`config.mk`:
```
export PLATFORM = asap7
export DESIGN_NAME = mdu
export DESIGN_NICKNAME = d
export VERILOG_FILES = /design/src/rtl/mdu_pkg.sv /design/src/rtl/mdu_negate.sv /design/src/rtl/mdu.sv
export SDC_FILE = /design/constraint.sdc
export NUM_CORES = 2
export LEC_CHECK = 0
export ABC_AREA = 1
export BUFFER_PORTS_ARGS = -buffer_cell BUFx2_ASAP7_75t_R
export CAP_MARGIN = 20
export CORE_UTILIZATION = 30
export CORNER = TC
export DETAILED_ROUTE_END_ITERATION = 8
export PLACE_DENSITY_LB_ADDON = 0.1
export REMOVE_ABC_BUFFERS = 1
export SLEW_MARGIN = 10
export SYNTH_ARGS = -nofsm -noshare
export SYNTH_HDL_FRONTEND = slang
export SYNTH_SLANG_ARGS = --single-unit
```
`constraint.sdc`:
```
# times in ps, capacitances in fF
create_clock -name clk -period 515 [get_ports clk]
set_input_delay 0 -clock clk [delete_from_list [all_inputs] [get_ports clk]]
set_output_delay 0 -clock clk [all_outputs]
set_load 2 [all_outputs]
```
`src/rtl/mdu_pkg.sv`:
```
// mdu_pkg: funct3 codes, FSM encoding and opcode constants
// shared by the execute-stage multiply/divide unit and alu.
package mdu_pkg;

  localparam logic [6:0] OP_RTYPE_W = 7'b0111011;

  localparam logic [2:0] MDU_MUL    = 3'b000;
  localparam logic [2:0] MDU_MULH   = 3'b001;
  localparam logic [2:0] MDU_MULHSU = 3'b010;
  localparam logic [2:0] MDU_MULHU  = 3'b011;
  localparam logic [2:0] MDU_DIV    = 3'b100;
  localparam logic [2:0] MDU_DIVU   = 3'b101;
  localparam logic [2:0] MDU_REM    = 3'b110;
  localparam logic [2:0] MDU_REMU   = 3'b111;

  typedef enum logic [2:0] {
    S_IDLE = 3'd0,
    S_PREP = 3'd1,
    S_CALC = 3'd2,
    S_FIX  = 3'd3,
    S_DONE = 3'd4
  } mdu_state_e;

  function automatic logic mdu_is_div(logic [2:0] op);
    return op[2];
  endfunction

endpackage

```
`src/rtl/mdu_negate.sv`:
```
// mdu_negate: conditional two's-complement of a W-bit value.
// Used for operand magnitudes and result sign fix-up.
module mdu_negate #(
  parameter int W = 64
) (
  input  logic         neg_i,
  input  logic [W-1:0] val_i,
  output logic [W-1:0] res_o
);

  assign res_o = neg_i ? -val_i : val_i;

endmodule

```
`src/rtl/mdu.sv`:
```
// mdu: iterative RV64M/RV32M multiply/divide unit, one bit
// per cycle, valid/ready in and out, flush aborts.
module mdu
  import mdu_pkg::*;
#(
  parameter int XLEN = 64
) (
  input  logic            clk,
  input  logic            rst_n,
  input  logic            flush,
  input  logic            in_valid,
  output logic            in_ready,
  input  logic [2:0]      in_op,
  input  logic            in_w,
  input  logic [XLEN-1:0] in_a,
  input  logic [XLEN-1:0] in_b,
  output logic            out_valid,
  input  logic            out_ready,
  output logic [XLEN-1:0] out_res
);

  localparam int CW = $clog2(XLEN);
  localparam int W2 = 2 * XLEN;

  mdu_state_e state_q, state_d;

  logic [2:0]      op_q, op_d;
  logic            w_q, w_d;
  logic            neg_q, neg_d;
  logic            vld_q, vld_d;
  logic [XLEN-1:0] a_q, a_d;
  logic [XLEN-1:0] b_q, b_d;
  logic [XLEN-1:0] res_q, res_d;
  logic [W2-1:0]   acc_q, acc_d;
  logic [CW-1:0]   cnt_q, cnt_d;

  logic            n32, is_div;
  logic            a_sgn, b_sgn, sa, sb;
  logic            b_zero, ovf;
  logic [XLEN-1:0] a_ext, b_ext;
  logic [XLEN-1:0] a_mag, b_mag;
  logic [XLEN-1:0] most_neg, spec_val;
  logic [W2-1:0]   prod, prod_s;
  logic [XLEN-1:0] prod_hi;
  logic [XLEN-1:0] dv_raw, dv_s, fix_res;
  logic [XLEN:0]   sum, rem_sh, diff;
  logic            ge;

  function automatic logic [XLEN-1:0] wfix(
    input logic            w,
    input logic [XLEN-1:0] v
  );
    return w ? XLEN'($signed(v[31:0])) : v;
  endfunction

  assign in_ready  = (state_q == S_IDLE);
  assign out_valid = vld_q;
  assign out_res   = res_q;

  assign n32    = w_q | (XLEN == 32);
  assign is_div = mdu_is_div(op_q);

  assign a_sgn = (op_q == MDU_MULH) | (op_q == MDU_MULHSU)
               | (op_q == MDU_DIV)  | (op_q == MDU_REM);
  assign b_sgn = (op_q == MDU_MULH) | (op_q == MDU_DIV)
               | (op_q == MDU_REM);

  assign a_ext = !w_q ? a_q :
                 a_sgn ? XLEN'($signed(a_q[31:0])) :
                         XLEN'(a_q[31:0]);
  assign b_ext = !w_q ? b_q :
                 b_sgn ? XLEN'($signed(b_q[31:0])) :
                         XLEN'(b_q[31:0]);

  assign sa = a_sgn & a_ext[XLEN-1];
  assign sb = b_sgn & b_ext[XLEN-1];

  mdu_negate #(.W(XLEN)) u_neg_a (
    .neg_i (sa),
    .val_i (a_ext),
    .res_o (a_mag)
  );

  mdu_negate #(.W(XLEN)) u_neg_b (
    .neg_i (sb),
    .val_i (b_ext),
    .res_o (b_mag)
  );

  assign most_neg = n32 ? XLEN'($signed(32'h8000_0000))
                        : {1'b1, {(XLEN-1){1'b0}}};
  assign b_zero   = (b_ext == '0);
  assign ovf      = !op_q[0] & (a_ext == most_neg) & (&b_ext);
  assign spec_val = b_zero ? (op_q[1] ? a_ext : '1)
                           : (op_q[1] ? '0 : a_ext);

  // multiply: add at bit XLEN then shift right; word ops end
  // up scaled by 2^(XLEN-32), undone in FIX
  assign sum = {1'b0, acc_q[W2-1:XLEN]}
             + (acc_q[0] ? {1'b0, a_q} : '0);

  // divide: remainder always < 2*divisor, so diff msb is borrow
  assign rem_sh = acc_q[W2-1:XLEN-1];
  assign diff   = rem_sh - {1'b0, b_q};
  assign ge     = ~diff[XLEN];

  assign prod = n32 ? (acc_q >> (XLEN-32)) : acc_q;

  mdu_negate #(.W(W2)) u_neg_p (
    .neg_i (neg_q),
    .val_i (prod),
    .res_o (prod_s)
  );

  assign prod_hi = n32 ? XLEN'(prod_s[63:32])
                       : prod_s[W2-1:XLEN];
  assign dv_raw  = op_q[1] ? acc_q[W2-1:XLEN]
                           : acc_q[XLEN-1:0];

  mdu_negate #(.W(XLEN)) u_neg_d (
    .neg_i (neg_q),
    .val_i (dv_raw),
    .res_o (dv_s)
  );

  assign fix_res = is_div ? dv_s :
                   (op_q == MDU_MUL) ? prod_s[XLEN-1:0] :
                   prod_hi;

  always_comb begin
    state_d = state_q;
    op_d    = op_q;
    w_d     = w_q;
    neg_d   = neg_q;
    vld_d   = vld_q;
    a_d     = a_q;
    b_d     = b_q;
    res_d   = res_q;
    acc_d   = acc_q;
    cnt_d   = cnt_q;
    if (flush) begin
      state_d = S_IDLE;
      vld_d   = 1'b0;
    end else begin
      unique case (state_q)
        S_IDLE: begin
          if (in_valid) begin
            op_d    = in_op;
            w_d     = in_w & (XLEN == 64);
            a_d     = in_a;
            b_d     = in_b;
            state_d = S_PREP;
          end
        end
        S_PREP: begin
          a_d   = a_mag;
          b_d   = b_mag;
          neg_d = (op_q[2] & op_q[1]) ? sa : (sa ^ sb);
          cnt_d = n32 ? CW'(31) : CW'(XLEN-1);
          acc_d = is_div
                ? {{XLEN{1'b0}},
                   (n32 ? (a_mag << (XLEN-32)) : a_mag)}
                : {{XLEN{1'b0}}, b_mag};
          if (is_div & (b_zero | ovf)) begin
            res_d   = wfix(w_q, spec_val);
            vld_d   = 1'b1;
            state_d = S_DONE;
          end else begin
            state_d = S_CALC;
          end
        end
        S_CALC: begin
          acc_d = is_div
                ? {(ge ? diff[XLEN-1:0] : rem_sh[XLEN-1:0]),
                   acc_q[XLEN-2:0], ge}
                : {sum, acc_q[XLEN-1:1]};
          cnt_d = cnt_q - CW'(1);
          if (cnt_q == '0) state_d = S_FIX;
        end
        S_FIX: begin
          res_d   = wfix(w_q, fix_res);
          vld_d   = 1'b1;
          state_d = S_DONE;
        end
        S_DONE: begin
          if (out_ready) begin
            vld_d   = 1'b0;
            state_d = S_IDLE;
          end
        end
        default: state_d = S_IDLE;
      endcase
    end
  end

  always_ff @(posedge clk) begin
    if (!rst_n) begin
      state_q <= S_IDLE;
      op_q    <= '0;
      w_q     <= 1'b0;
      neg_q   <= 1'b0;
      vld_q   <= 1'b0;
      a_q     <= '0;
      b_q     <= '0;
      res_q   <= '0;
      acc_q   <= '0;
      cnt_q   <= '0;
    end else begin
      state_q <= state_d;
      op_q    <= op_d;
      w_q     <= w_d;
      neg_q   <= neg_d;
      vld_q   <= vld_d;
      a_q     <= a_d;
      b_q     <= b_d;
      res_q   <= res_d;
      acc_q   <= acc_d;
      cnt_q   <= cnt_d;
    end
  end

endmodule

```
==> flow_summary.json <==
{
  "outcome": "finished, violations left",
  "violations": "negative setup slack",
  "drv_slew": 0,
  "final_common_cell": "BUFx3",
  "postRouteAntennaNets": 0,
  "die_y_um": 52.3,
  "syn-cell-area_um2": 760,
  "dieArea_mm2": 0.00274,
  "grt_pass1_wl_mm": 49.6,
  "cts_tree": "done",
  "critical_path_class": "flop to flop",
  "setup_slack_ps": -59.2,
  "synth_cell_types": 47,
  "synthCells": 7386,
  "totalWireLength_mm": 38.3,
  "cp_max_fo": 78,
  "crit_path_start_kind": "flop",
  "drive_gt1_frac": 0.407,
  "async_reset_ff_frac": 0,
  "diodes": 0,
  "ios": 203,
  "drt-initial-drc-count": 1143,
  "io_buffers": 202,
  "fmax_mhz": 1740,
  "finalSetupViolCount": 153,
  "grt_max_degree": 82,
  "vias_per_cell": 8.16,
  "gp_congestion": 0.685,
  "finalCritPeriodShare": 1.11,
  "numCtsBuffers": 26,
  "grt_pass1_vias": 63900,
  "clk_pin_slew_worst_paths_ps": 18,
  "power_density_mw_per_mm2": 4810,
  "critPathRequiredTime_ps": 592,
  "ys_ff_latch": 335,
  "cap_violations": 0,
  "drt_pass1_iterations": 5,
  "final_cell_mix": "BUFx3 (1000), AO21x1 (899), NAND2x1 (869), INVx1 (828), BUFx2 (793)",
  "globalRouteOverflowTotal": 0,
  "area_growth_pct": 23.6,
  "h-tree-depth": 1,
  "p_leak_nw": 1060,
  "finalHoldViolCount": 0,
  "start_util": 0.301,
  "power_mw": 4.52,
  "final_util": 0.372,
  "finalInstanceArea_um2": 938,
  "ys_seq_area_frac": 0.129,
  "dpl_cell_area_um2": 857,
  "root_buffer": "BUFx16f",
  "nets": 9100,
  "cts.sinks": 335,
  "max_slew_margin": 0.251,
  "whs_ps": 9.78,
  "drc_errors": 0,
  "critPathArrivalTime_ps": 651,
  "peakVddDrop_mv": 3.30,
  "worst_slew_pin_slew_ps": 240,
  "die_w_um": 52.3,
  "ys.flop_type": "DFFHQNx1",
  "track_usage": 0.160,
  "ys.warnings.count": 1,
  "rsz0062_at_grt": "true",
  "min_period_ps": 574,
  "cp-end-kind": "flop",
  "vias": 77800,
  "syn_area_per_cell_um2": 0.103,
  "clock_latency_ps": 98,
  "clockBufferDepth": 3,
  "num_rows": 186,
  "hpwl_mm": 32.0,
  "routedWlPerCell_um": 4.01,
  "finClkSkew_ps": 12.8,
  "hold_path.class": "input pin to flop",
  "core_area_mm2": 0.00252,
  "rrSetupSlack_ps": -59
}
-- cells by family after synthesis --
| logic type | after synthesis | synth area share |
|---|---|---|
| XOR/XNOR | 328 | 0.0693 |
| AND/OR/NAND/NOR | 2851 | 0.342 |
| flip-flops | 335 | 0.129 |
| buffers and inverters | 1299 | 0.0964 |
| AO/OA/AOI/OAI | 2530 | 0.357 |
| adder cells (fa/ha/maj) | 43 | 0.00762 |
-- Yosys cell counts, types with 112 or more instances --
cell type | instances | area share
XOR2x2 | 206 | 0.043
OAI22x1 | 131 | 0.025
NAND2x1 | 886 | 0.10
AO21x1 | 905 | 0.10
AND2x2 | 722 | 0.083
OR3x1 | 112 | 0.013
AOI21x1 | 525 | 0.081
DFFHQNx1 | 335 | 0.13
OAI21x1 | 516 | 0.079
NOR2x1 | 647 | 0.075
XNOR2x2 | 121 | 0.026
BUFx2 | 353 | 0.034
OA21x2 | 355 | 0.048
AND3x1 | 248 | 0.029
INVx1 | 857 | 0.049
-- through the flow --
| stage | setup TNS (ps) | cells | setup slack, ps |
|---|---|---|---|
| 2_1_floorplan | -967689 | 6954 | -3464 |
| 3_3_place_gp | -1663 | 8786 | -40.1 |
| 3_5_place_dp | -1925 | 8786 | -49.8 |
| 4_1_cts | -993 | 9473 | -21.5 |
| 5_1_grt | -4984 | 9541 | -52.9 |
| 6_report | -3091 | 9541 | -59.2 |
-- where the power goes --
part           internal (mW)  switching [mW]
sequential             0.826          0.0430
clock                  0.646           0.382
combinational           1.16            1.46
total                   2.63            1.88
-- layout make-up --
type                    count  area [um2]
clock buffers              38        14.5
clock inverters            10        1.85
fillers                 13800        1590
inverters                 867        38.8
multi-input cells        5753         592
flip-flops and latches    335        97.8
well taps                 560        16.3
repair buffers           1978         177
-- layer usage --
| layer | routed length [um] | vias to the layer above | GRT usage | share of wire |
|---|---|---|---|---|
| M1 | - | 27500 | - | - |
| M5 | 881 | 10 | 0.0230 | 0.023 |
| M3 | 18300 | 5015 | 0.326 | 0.48 |
| M6 | 8 | 4 | 0 | 0.00021 |
| M7 | 9 | - | 0.000343 | 0.00024 |
| M2 | 14900 | 44900 | 0.370 | 0.39 |
| M4 | 4190 | 445 | 0.0564 | 0.11 |
-- worst paths after layout --
| kind | endpoint | depth (start not counted) | start |
|---|---|---|---|
| min | b_q[55] | 8 | in_b[55] |
| max reg2reg | out_res[50] | 17 | n32 |
| max | out_res[50] | 17 | n32 |
| min reg2reg | out_res[23] | 2 | out_res[23] |
-- state kept, by name (all words and copies together) (netlist names) --
register / cells
acc_q: 128
op_q: 3
neg_q: 1
out_valid: 1
out_res: 64
state_q: 3
a_q: 64
n32: 1
b_q: 64
cnt_q: 6
-- repair_timing --
| action | in CTS | in global routing |
|---|---|---|
| setup buffers | 26 | 75 |
| gates resized for setup | 102 | 123 |
| hold buffers | 603 | 0 |
| endpoints found under the hold margin | 138 | 0 |
| pin swaps | 14 | 95 |
| setup endpoints to repair | 112 | 204 |
| gates cloned | 11 | 8 |
-- critical path, cell delays in order, from the launching register on --
cell	delay, ps
DFFHQNx3	72
BUFx6f	27
INVx4	22
BUFx3	32
BUFx10	31
AO21x1	43
NAND2x1	15
NOR2x1	17
AND3x1	27
AND3x1	37
NAND3x1	15
OAI21x1	20
XOR2x2	31
NAND2x1	15
NAND3x1	21
AOI21x1	18
NAND2x1	12
AOI21x1	12
No activity file was read; power rests on OpenSTA's default activity.
